<file path="config.mk">
export PLATFORM = asap7
export DESIGN_NAME = i2s_audio_port
export DESIGN_NICKNAME = d
export VERILOG_FILES = /design/src/rtl/i2s_pkg.sv /design/src/rtl/i2s_sync_edge.sv /design/src/rtl/i2s_audio_port.sv
export SDC_FILE = /design/constraint.sdc
export NUM_CORES = 1
export LEC_CHECK = 0
export CAP_MARGIN = 20
export CORE_ASPECT_RATIO = 1.5
export CORE_MARGIN = 3
export CORE_UTILIZATION = 30
export CORNER = TC
export DETAILED_ROUTE_END_ITERATION = 10
export DONT_BUFFER_PORTS = 1
export PLACE_DENSITY_LB_ADDON = 0.15
export SYNTH_ARGS = -nofsm -noshare
export SYNTH_HDL_FRONTEND = slang
export SYNTH_SLANG_ARGS = --single-unit
export TNS_END_PERCENT = 30
</file>
<file path="constraint.sdc">
# times in ps, capacitances in fF
create_clock -name clk -period 290 [get_ports clk]
set_input_delay 58 -clock clk [delete_from_list [all_inputs] [get_ports clk]]
set_output_delay 58 -clock clk [all_outputs]
set_load 3 [all_outputs]
</file>
<file path="src/rtl/i2s_pkg.sv">
// Shared types and constants for the I2S audio port.
// Slot encoding matches the LRCLK level: low = left, high = right.
package i2s_pkg;

    typedef enum logic {
        SLOT_LEFT  = 1'b0,
        SLOT_RIGHT = 1'b1
    } slot_e;

    localparam int DEF_SAMPLE_W = 16;
    localparam int DEF_SLOT_W   = 32;
    localparam int MIN_SCLK_DIV = 8;

    function automatic int cnt_width(input int slot_w);
        return $clog2(slot_w + 1);
    endfunction

endpackage

</file>
<file path="src/rtl/i2s_sync_edge.sv">
// Brings the codec's SCLK/LRCLK/DIN into the system domain and turns SCLK
// edges into single-cycle strobes, with LRCLK/DIN aligned to those strobes.
module i2s_sync_edge #(
    parameter int SYNC_STAGES = 2
) (
    input  logic clk,
    input  logic reset_n,
    input  logic sclk,
    input  logic lrclk,
    input  logic din,
    output logic lrclk_sync,
    output logic din_sync,
    output logic sclk_rise,
    output logic sclk_fall
);

    logic [SYNC_STAGES-1:0] sclk_pipe;
    logic [SYNC_STAGES-1:0] lrclk_pipe;
    logic [SYNC_STAGES-1:0] din_pipe;
    logic                   sclk_prev;

    // The strobes are registered, so LRCLK/DIN get one matching extra flop.
    always_ff @(posedge clk or negedge reset_n) begin
        if (!reset_n) begin
            sclk_pipe  <= '0;
            lrclk_pipe <= '0;
            din_pipe   <= '0;
            sclk_prev  <= 1'b0;
            sclk_rise  <= 1'b0;
            sclk_fall  <= 1'b0;
            lrclk_sync <= 1'b0;
            din_sync   <= 1'b0;
        end else begin
            sclk_pipe  <= {sclk_pipe[SYNC_STAGES-2:0], sclk};
            lrclk_pipe <= {lrclk_pipe[SYNC_STAGES-2:0], lrclk};
            din_pipe   <= {din_pipe[SYNC_STAGES-2:0], din};
            sclk_prev  <= sclk_pipe[SYNC_STAGES-1];
            sclk_rise  <= sclk_pipe[SYNC_STAGES-1] & ~sclk_prev;
            sclk_fall  <= ~sclk_pipe[SYNC_STAGES-1] & sclk_prev;
            lrclk_sync <= lrclk_pipe[SYNC_STAGES-1];
            din_sync   <= din_pipe[SYNC_STAGES-1];
        end
    end

endmodule

</file>
<file path="src/rtl/i2s_audio_port.sv">
// I2S slave engine: codec drives SCLK/LRCLK; receives L/R samples and
// transmits a held L/R pair (software-supplied or looped back) MSB first.
//   slot       | meaning
//   SLOT_LEFT  | LRCLK low, left sample shifting in/out
//   SLOT_RIGHT | LRCLK high, right sample shifting in/out
module i2s_audio_port
    import i2s_pkg::*;
#(
    parameter int SAMPLE_W    = DEF_SAMPLE_W,
    parameter int SLOT_W      = DEF_SLOT_W,
    parameter int SYNC_STAGES = 2
) (
    input  logic                clk,
    input  logic                reset_n,
    input  logic                i2s_sclk,
    input  logic                i2s_lrclk,
    input  logic                i2s_din,
    output logic                i2s_dout,
    input  logic                loopback,
    input  logic [SAMPLE_W-1:0] tx_left,
    input  logic [SAMPLE_W-1:0] tx_right,
    output logic                tx_ready,
    output logic [SAMPLE_W-1:0] rx_left,
    output logic [SAMPLE_W-1:0] rx_right,
    output logic                rx_valid,
    output logic                locked,
    output logic                frame_err,
    input  logic                err_clr
);

    localparam int               CNT_W      = cnt_width(SLOT_W);
    localparam logic [CNT_W-1:0] CNT_MAX    = CNT_W'(SLOT_W);
    localparam logic [CNT_W-1:0] SAMPLE_CNT = CNT_W'(SAMPLE_W);
    localparam logic [CNT_W-1:0] CNT_ONE    = CNT_W'(1);

    logic lrclk_s;
    logic din_s;
    logic sclk_rise;
    logic sclk_fall;

    i2s_sync_edge #(
        .SYNC_STAGES(SYNC_STAGES)
    ) u_sync (
        .clk       (clk),
        .reset_n   (reset_n),
        .sclk      (i2s_sclk),
        .lrclk     (i2s_lrclk),
        .din       (i2s_din),
        .lrclk_sync(lrclk_s),
        .din_sync  (din_s),
        .sclk_rise (sclk_rise),
        .sclk_fall (sclk_fall)
    );

    slot_e               slot_q;
    slot_e               slot_s;
    slot_e               slot_d;
    logic [CNT_W-1:0]    bit_cnt;
    logic [CNT_W-1:0]    cnt_next;
    logic [CNT_W-1:0]    cnt_d;
    logic                new_slot;
    logic                left_start;
    logic                capture;
    logic                publish;
    logic                pub_pending;
    logic                err_set;
    logic                tx_bit;
    logic [SAMPLE_W-1:0] shift_left;
    logic [SAMPLE_W-1:0] shift_right;
    logic [SAMPLE_W-1:0] hold_left;
    logic [SAMPLE_W-1:0] hold_right;
    logic [SAMPLE_W-1:0] tx_word;
    logic [SAMPLE_W-1:0] tx_shifted;

    always_ff @(posedge clk or negedge reset_n) begin
        if (!reset_n) begin
            slot_q  <= SLOT_LEFT;
            bit_cnt <= '0;
        end else begin
            slot_q  <= slot_d;
            bit_cnt <= cnt_d;
        end
    end

    always_comb begin
        slot_s     = slot_e'(lrclk_s);
        new_slot   = (slot_s != slot_q);
        cnt_next   = bit_cnt;
        slot_d     = slot_q;
        cnt_d      = bit_cnt;
        if (new_slot) begin
            cnt_next = '0;
        end else if (bit_cnt != CNT_MAX) begin
            cnt_next = bit_cnt + CNT_ONE;
        end
        if (sclk_rise) begin
            slot_d = slot_s;
            cnt_d  = cnt_next;
        end
        left_start = sclk_rise && new_slot && (slot_s == SLOT_LEFT);
        capture    = sclk_rise && (cnt_next >= CNT_ONE) && (cnt_next <= SAMPLE_CNT);
        publish    = capture && (slot_s == SLOT_RIGHT) && (cnt_next == SAMPLE_CNT) && locked;
        // Flag only the transition into saturation so err_clr can stick
        // even while the slot overrun continues.
        err_set    = sclk_rise && (cnt_next == CNT_MAX) && (bit_cnt != CNT_MAX);
    end

    always_comb begin
        tx_word    = (slot_q == SLOT_LEFT) ? hold_left : hold_right;
        tx_shifted = tx_word << bit_cnt;
        tx_bit     = 1'b0;
        if (locked && (bit_cnt < SAMPLE_CNT)) begin
            tx_bit = tx_shifted[SAMPLE_W-1];
        end
    end

    always_ff @(posedge clk or negedge reset_n) begin
        if (!reset_n) begin
            locked      <= 1'b0;
            tx_ready    <= 1'b0;
            rx_valid    <= 1'b0;
            pub_pending <= 1'b0;
            rx_left     <= '0;
            rx_right    <= '0;
            shift_left  <= '0;
            shift_right <= '0;
            hold_left   <= '0;
            hold_right  <= '0;
            i2s_dout    <= 1'b0;
            frame_err   <= 1'b0;
        end else begin
            tx_ready    <= left_start;
            pub_pending <= publish;
            rx_valid    <= pub_pending;
            if (pub_pending) begin
                rx_left  <= shift_left;
                rx_right <= shift_right;
            end
            if (left_start) begin
                locked     <= 1'b1;
                hold_left  <= loopback ? rx_left  : tx_left;
                hold_right <= loopback ? rx_right : tx_right;
            end
            if (capture) begin
                if (slot_s == SLOT_LEFT) begin
                    shift_left <= {shift_left[SAMPLE_W-2:0], din_s};
                end else begin
                    shift_right <= {shift_right[SAMPLE_W-2:0], din_s};
                end
            end
            if (sclk_fall) begin
                i2s_dout <= tx_bit;
            end
            if (err_set) begin
                frame_err <= 1'b1;
            end else if (err_clr) begin
                frame_err <= 1'b0;
            end
        end
    end

endmodule
</file>
==> results.sh, run 1 <==
export IMPL_drt_vias_per_instance=5.964
export IMPL_hold_class="in2reg"
export IMPL_start_util_pct=30.59
export IMPL_crit_buf_inv=0
export IMPL_startpoint_type="flop"
export IMPL_tns_ps=0
export IMPL_die_h_um=26.61
export IMPL_r2r_end="i2s_dout$_DFFE_PN0P_"
export IMPL_grt_remaining_overflow=0
export IMPL_cp_max_fo=7
export IMPL_synth_area_sq_um=84.96
export IMPL_routed_wl_um=1921
export IMPL_synth_cells=591
export IMPL_finalClockSkew_ps=5.177
export IMPL_slew_viol_final=0
export IMPL_die_x_um=19.74
export IMPL_syn_avg_cell_area_sq_um=0.1438
export IMPL_die_area_sq_um=525.3
export IMPL_cts_buffer_depth=2
export IMPL_critPathMaxStageDelay_ps=79
export IMPL_tritoncts="done"
export IMPL_total_power_w=0.001378
export IMPL_r2r_cells=5
export IMPL_worstMarginPinSlew_ps=278.5
export IMPL_irDropWorstVdd_mv=3.762
export IMPL_max_freq_ghz=3.688
export IMPL_mostFrequentLayoutCells="NAND2x1, DFFASRHQNx1, TIEHIx1, OA21x2, INVx1"
export IMPL_criticalPathCategory="reg2reg"
export IMPL_maxSlewHeadroom_pct=12.96
export IMPL_fin_util_pct=36.41
export IMPL_htreeDepth=4
export IMPL_drtIter0Drc=132
export IMPL_worstSkewPairLatency_ps=84
export IMPL_crit_end="i2s_dout$_DFFE_PN0P_"
export IMPL_synth_top_area_share_pct=53.54
export IMPL_synth_seq_area_share_pct=53.54
export IMPL_status="completed"
export IMPL_cts_buffers_inserted=17
export IMPL_drive_above_1_share_pct=30.69
export IMPL_slowest_stage="DFFASRHQNx1"
export IMPL_dp_hpwl_um=1432
export IMPL_hold_viol_final=0
export IMPL_clockRootBuffer="BUFx4"
export IMPL_p_per_area_nw_per_um2=13630
export IMPL_cp_depth=5
export IMPL_ant_nets=0
export IMPL_grt_pass1_wl_um=2894
export IMPL_arrival_ps=347
export IMPL_final_common_cell="NAND2x1"
export IMPL_placed_area_sq_um=93.47
export IMPL_finalCritPeriodShare_pct=93.49
export IMPL_portBuffers=0
export IMPL_leakagePower_nw=68.79
export IMPL_diodes=0
export IMPL_drtPass1Iterations=4
export IMPL_cts_sinks=120
export IMPL_fin_nets=782
export IMPL_yosysUniqueCellTypes=26
export IMPL_required_ps=366
export IMPL_end_kind="flop"
export IMPL_nFillCells=1395
export IMPL_grt_max_degree=121
export IMPL_path_clk_slew_ps=14
export IMPL_crit_chain="NOR2x1 > OA211x2 > OR5x1 > AND4x1 > OR3x1"
export IMPL_startpoint="bit_cnt[0]$_DFFE_PN0P_"
export IMPL_drc=0
export IMPL_syn2layout_area_growth_pct=19.03
export IMPL_grt_use_total_pct=4.475
export IMPL_synth_seq_cells=120
export IMPL_yosys_warnings=1
export IMPL_maxCapViolCount=0
export IMPL_finalSetupViolCount=0
export IMPL_core_sq_um=277.7
export IMPL_r2r_slack_ps=19
export IMPL_design_area_sq_um=101.1
export IMPL_rsz0062_at_grt="no"
export IMPL_yosys_top_cells_area="DFFASRHQNx1, NAND2x1, OA21x2, INVx1, AO21x1"
export IMPL_post_cts_setup_buffers=0
export IMPL_globalplace_congestion=0.5582
export IMPL_rows=75
export IMPL_timing_rr_start="bit_cnt[0]$_DFFE_PN0P_"
export IMPL_period_minus_slack_ps=271.1
export IMPL_io_pins=76
export IMPL_vias=5403
export IMPL_synth_area_leader_cell="DFFASRHQNx1"
export IMPL_path_delay_family="simple AND/OR/NAND/NOR gates"
export IMPL_grt_pass1_vias=5173
export IMPL_wl_per_cell_um=2.120
==> where the power goes <==
group | total (W) | switching [W] | internal, W
registers | 0.000564 | 0.0000615 | 0.000503
logic | 0.000280 | 0.000137 | 0.000144
clock network | 0.000533 | 0.000210 | 0.000323
total | 0.00138 | 0.000408 | 0.000970
==> synth_stat cells <==
| library cell | instances |
|---|---|
| BUFx12f | 1 |
| AND5x1 | 5 |
| AO21x1 | 21 |
| AO32x1 | 2 |
| AO33x2 | 1 |
| BUFx3 | 5 |
| BUFx6f | 1 |
| OAI21x1 | 3 |
| DFFASRHQNx1 | 120 |
| OA211x2 | 13 |
| OA21x2 | 115 |
| XNOR2x2 | 2 |
| BUFx2 | 25 |
| XOR2x2 | 1 |
| OR4x1 | 3 |
| OR2x2 | 14 |
| AND2x2 | 5 |
| AND4x1 | 4 |
| NOR2x1 | 2 |
| OR3x1 | 5 |
| INVx2 | 3 |
| AND3x1 | 1 |
| OR5x1 | 3 |
| INVx1 | 98 |
| TIEHIx1 | 1 |
| NAND2x1 | 137 |
==> worst reg2reg max path, stage by stage, from the launching register on <==
cell and delay (ps):
DFFASRHQNx1 79, NOR2x1 40, OA211x2 49, OR5x1 47, AND4x1 20, OR3x1 29
==> per-stage QoR <==
stage / hold slack (ps) / setup WS [ps] / instances
3_3_place_gp: 46.07 / 28.55 / 841
5_1_grt: 1.294 / 12.94 / 906
4_1_cts: 0.7463 / 21.91 / 901
2_1_floorplan: 36.84 / 37.46 / 710
3_5_place_dp: 45.97 / 25.91 / 841
6_report: 6.840 / 18.89 / 906
==> worst min-delay path by stage <==
stage,slack (ps),cells after the start,to,from
finish,7,2,hold_left[7]$_DFFE_PN0P_,tx_left[7]
detailed placement,46,0,tx_ready$_DFF_PN0_,reset_n
global placement,46,0,tx_ready$_DFF_PN0_,reset_n
CTS,0.7,2,hold_right[6]$_DFFE_PN0P_,tx_right[6]
global route,1,2,hold_left[7]$_DFFE_PN0P_,tx_left[7]
floorplan,37,0,bit_cnt[0]$_DFFE_PN0P_,reset_n
==> logic make-up (layout without fill, tap and decap cells) <==
logic type | count (synthesis) | in the layout | share of synthesized area, %
XOR/XNOR | 3 | 3 | 0.5663
flip-flops | 120 | 120 | 53.54
other | 1 | 120 | 0.05148
buffers and inverters | 133 | 179 | 8.392
AO/OA/AOI/OAI | 155 | 155 | 18.62
AND/OR/NAND/NOR | 179 | 179 | 18.83
==> sequential cells by signal, summed over array words and instances, names as in the netlist, 2 cells and up <==
signal / count
u_sync.din_pipe: 2
rx_left: 16
bit_cnt: 6
hold_right: 16
u_sync.lrclk_pipe: 2
hold_left: 16
shift_left: 16
shift_right: 16
rx_right: 16
u_sync.sclk_pipe: 2
==> cell type report <==
type	instances	area [sq um]	share of cell area (%)
flip-flops and latches	120	45.49	44.98
clock buffers	23	4.403	4.354
multi-input cells	337	32.29	31.93
well taps	150	4.374	4.325
clock inverters	9	0.7436	0.7353
tie cells	120	5.249	5.190
repair buffers	46	4.112	4.066
inverters	101	4.461	4.412
==> per-layer routing <==
metal	up-vias	wire, um	global-route usage, %
M1	2053	-	-
M2	3054	683	8.355
M3	218	944	8.913
M4	78	144	2.242
M5	0	149	2.471
M6	0	0	0
M7	-	0	0
==> repair_timing <==
item	in CTS	in global routing
hold buffers	28	5
endpoints found under the setup margin	0	0
hold endpoints to repair	138	6
Note: power is estimated with default switching activity, not from simulation.
==> inputs of run 2 (changes only) <==
--- a/config.mk
+++ b/config.mk
@@ -15,5 +15,7 @@
 export PLACE_DENSITY_LB_ADDON = 0.15
 export SYNTH_ARGS = -nofsm -noshare
 export SYNTH_HDL_FRONTEND = slang
+export SYNTH_HIERARCHICAL = 1
+export SYNTH_MINIMUM_KEEP_SIZE = 0
 export SYNTH_SLANG_ARGS = --single-unit
 export TNS_END_PERCENT = 30
==> results.sh, run 2 <==
export IMPL_status="completed"
export IMPL_ys_flop_type="DFFASRHQNx1"
export IMPL_synth_seq_area_share_pct=53.46
export IMPL_cts_buffers_inserted=17
export IMPL_synthSimpleGateAreaFrac_pct=19.14
export IMPL_yosys_top_cells_count="DFFASRHQNx1, NAND2x1, OA21x2, INVx1, BUFx2"
export IMPL_globalplace_congestion=0.5134
export IMPL_core_sq_um=277.7
export IMPL_yosys_top_cells_area="DFFASRHQNx1, NAND2x1, OA21x2, INVx1, AO21x1"
export IMPL_hold_viol_final=0
export IMPL_worstMarginPinSlew_ps=145.4
export IMPL_mostFrequentLayoutCells="NAND2x1, DFFASRHQNx1, TIEHIx1, OA21x2, INVx1"
export IMPL_synth_compound_area_share_pct=19.07
export IMPL_synth_cells=580
export IMPL_nFillCells=1376
export IMPL_period_minus_slack_ps=284.9
export IMPL_slowest_stage="DFFASRHQNx1"
export IMPL_grt_pass1_wl_um=2945
export IMPL_grt_max_degree=121
export IMPL_maxSlewHeadroom_pct=54.56
export IMPL_multiInputGateArea_sq_um=32.70
export IMPL_r2r_slack_ps=5
export IMPL_max_freq_ghz=3.511
export IMPL_cts_buffer_depth=2
export IMPL_worstSkewPairLatency_ps=84
export IMPL_p_per_area_nw_per_um2=14770
export IMPL_yosys_warnings=33
export IMPL_startpoint_type="flop"
export IMPL_criticalPathCategory="reg2reg"
export IMPL_synth_xor_area_share_pct=0.1885
export IMPL_crit_buf_inv=2
export IMPL_drtIter0Drc=165
export IMPL_irDropWorstVdd_mv=3.485
export IMPL_post_cts_setup_buffers=0
export IMPL_hold_class="in2reg"
export IMPL_vias=5460
export IMPL_arrival_ps=360
export IMPL_synth_area_leader_cell="DFFASRHQNx1"
export IMPL_syn_avg_cell_area_sq_um=0.1467
export IMPL_ant_nets=0
export IMPL_path_clk_slew_ps=14
export IMPL_fin_util_pct=36.53
export IMPL_grt_pass1_vias=5113
export IMPL_leakagePower_nw=69.51
export IMPL_dpl_worst_slack_ps=11.10
export IMPL_grt_use_total_pct=4.578
export IMPL_drive_above_1_share_pct=29.34
export IMPL_critPathMaxStageDelay_ps=66
export IMPL_drtPass1Iterations=4
export IMPL_dp_hpwl_um=1463
export IMPL_synthAdderAreaFrac_pct=0
export IMPL_finalSetupViolCount=0
export IMPL_cts_sinks=120
export IMPL_io_pins=76
export IMPL_path_delay_family="simple AND/OR/NAND/NOR gates"
export IMPL_synth_seq_cells=120
export IMPL_die_h_um=26.63
export IMPL_rows=75
export IMPL_grt_remaining_overflow=0
export IMPL_htreeDepth=4
export IMPL_die_x_um=19.75
export IMPL_design_area_sq_um=101.5
export IMPL_synth_comb_area_leader="simple AND/OR/NAND/NOR gates"
export IMPL_wl_per_cell_um=2.197
export IMPL_die_area_sq_um=525.8
export IMPL_cp_max_fo=9
export IMPL_diodes=0
export IMPL_crit_chain="BUFx6f > INVx1 > NAND2x1 > AO33x2 > OR4x1 > AND4x1 > OR3x1"
export IMPL_clockRootBuffer="BUFx4"
export IMPL_slew_viol_final=0
export IMPL_async_flop_share_pct=100.0
export IMPL_synth_area_sq_um=85.09
export IMPL_maxCapViolCount=0
export IMPL_yosysUniqueCellTypes=29
export IMPL_synth_top_area_share_pct=53.46
export IMPL_finalCritPeriodShare_pct=98.22
export IMPL_syn2layout_area_growth_pct=19.24
export IMPL_required_ps=365
export IMPL_tritoncts="done"
export IMPL_regArea_sq_um=45.49
export IMPL_start_util_pct=30.64
export IMPL_routed_wl_um=1962
export IMPL_fin_nets=771
export IMPL_placed_area_sq_um=93.02
export IMPL_portBuffers=0
export IMPL_rsz0062_at_grt="no"
export IMPL_finalClockSkew_ps=4.793
export IMPL_setup_slack_ps=5.150
export IMPL_drt_vias_per_instance=6.114
export IMPL_end_kind="flop"
export IMPL_drc=0
[run 2: layout make-up]
class                   count  area share (%)
flip-flops and latches    120           44.83
tie cells                 120           5.173
clock inverters             3          0.2443
repair buffers             48           4.383
multi-input cells         339           32.23
inverters                  86           3.751
well taps                 150           4.311
clock buffers              27           5.073
[run 2: what timing repair did]
action / 4_1_cts / 5_1_grt
hold buffers: 29 / 5
setup endpoints to repair: 0 / 10
hold endpoints to repair: 139 / 43
[run 2: path summary, 6_finish.rpt]
path,from,to,cells past startpoint
max reg2reg,slot_q$_DFFE_PN0P_,i2s_dout$_DFFE_PN0P_,7
max in group asynchronous,reset_n,hold_left[10]$_DFFE_PN0P_,4
min reg2reg,u_sync/sclk_pipe[0]$_DFF_PN0_,u_sync/sclk_pipe[1]$_DFF_PN0_,1
min in group asynchronous,reset_n,frame_err$_DFFE_PN0P_,3
min,loopback,hold_right[13]$_DFFE_PN0P_,3
max,slot_q$_DFFE_PN0P_,i2s_dout$_DFFE_PN0P_,7
[run 2: cell families after synthesis]
family,after synthesis
and+or+nand+nor,181
AOI/OAI and AO/OA,157
DFF,120
buffers and inverters,119
other,2
xor gates and xnor gates,1
[run 2: layer usage]
metal | routed length (um) | GRT usage, % | part of all wire, %
M2 | 690 | 8.758 | 35
M3 | 983 | 9.087 | 50
M4 | 170 | 2.221 | 8.7
M5 | 118 | 2.411 | 6.0
M6 | 0 | 0 | 0
M7 | 0 | 0 | 0
[run 2: tightest hold or removal path, delay by kind of cell]
family	cells	cell delay, ps
AOI/OAI and AO/OA	2	37
and+or+nand+nor	1	6
[run 2: power by group]
part	leakage (nW)	internal, W	total, W	switching, W
clock	7.90	0.000366	0.000566	0.000200
combinational	41.4	0.000154	0.000294	0.000141
sequential	20.2	0.000543	0.000638	0.0000956
[run 2: stage by stage]
stage          power (W)  setup TNS [ps]  std cells  hold slack (ps)
4_1_cts         0.001509               0        887           0.4707
3_3_place_gp   0.0009181               0        828            45.12
5_1_grt         0.001549               0        893           0.6158
6_report        0.001499               0        893            5.209
3_5_place_dp   0.0009215               0        828            46.12
2_1_floorplan  0.0008802          -18.82        698            36.84
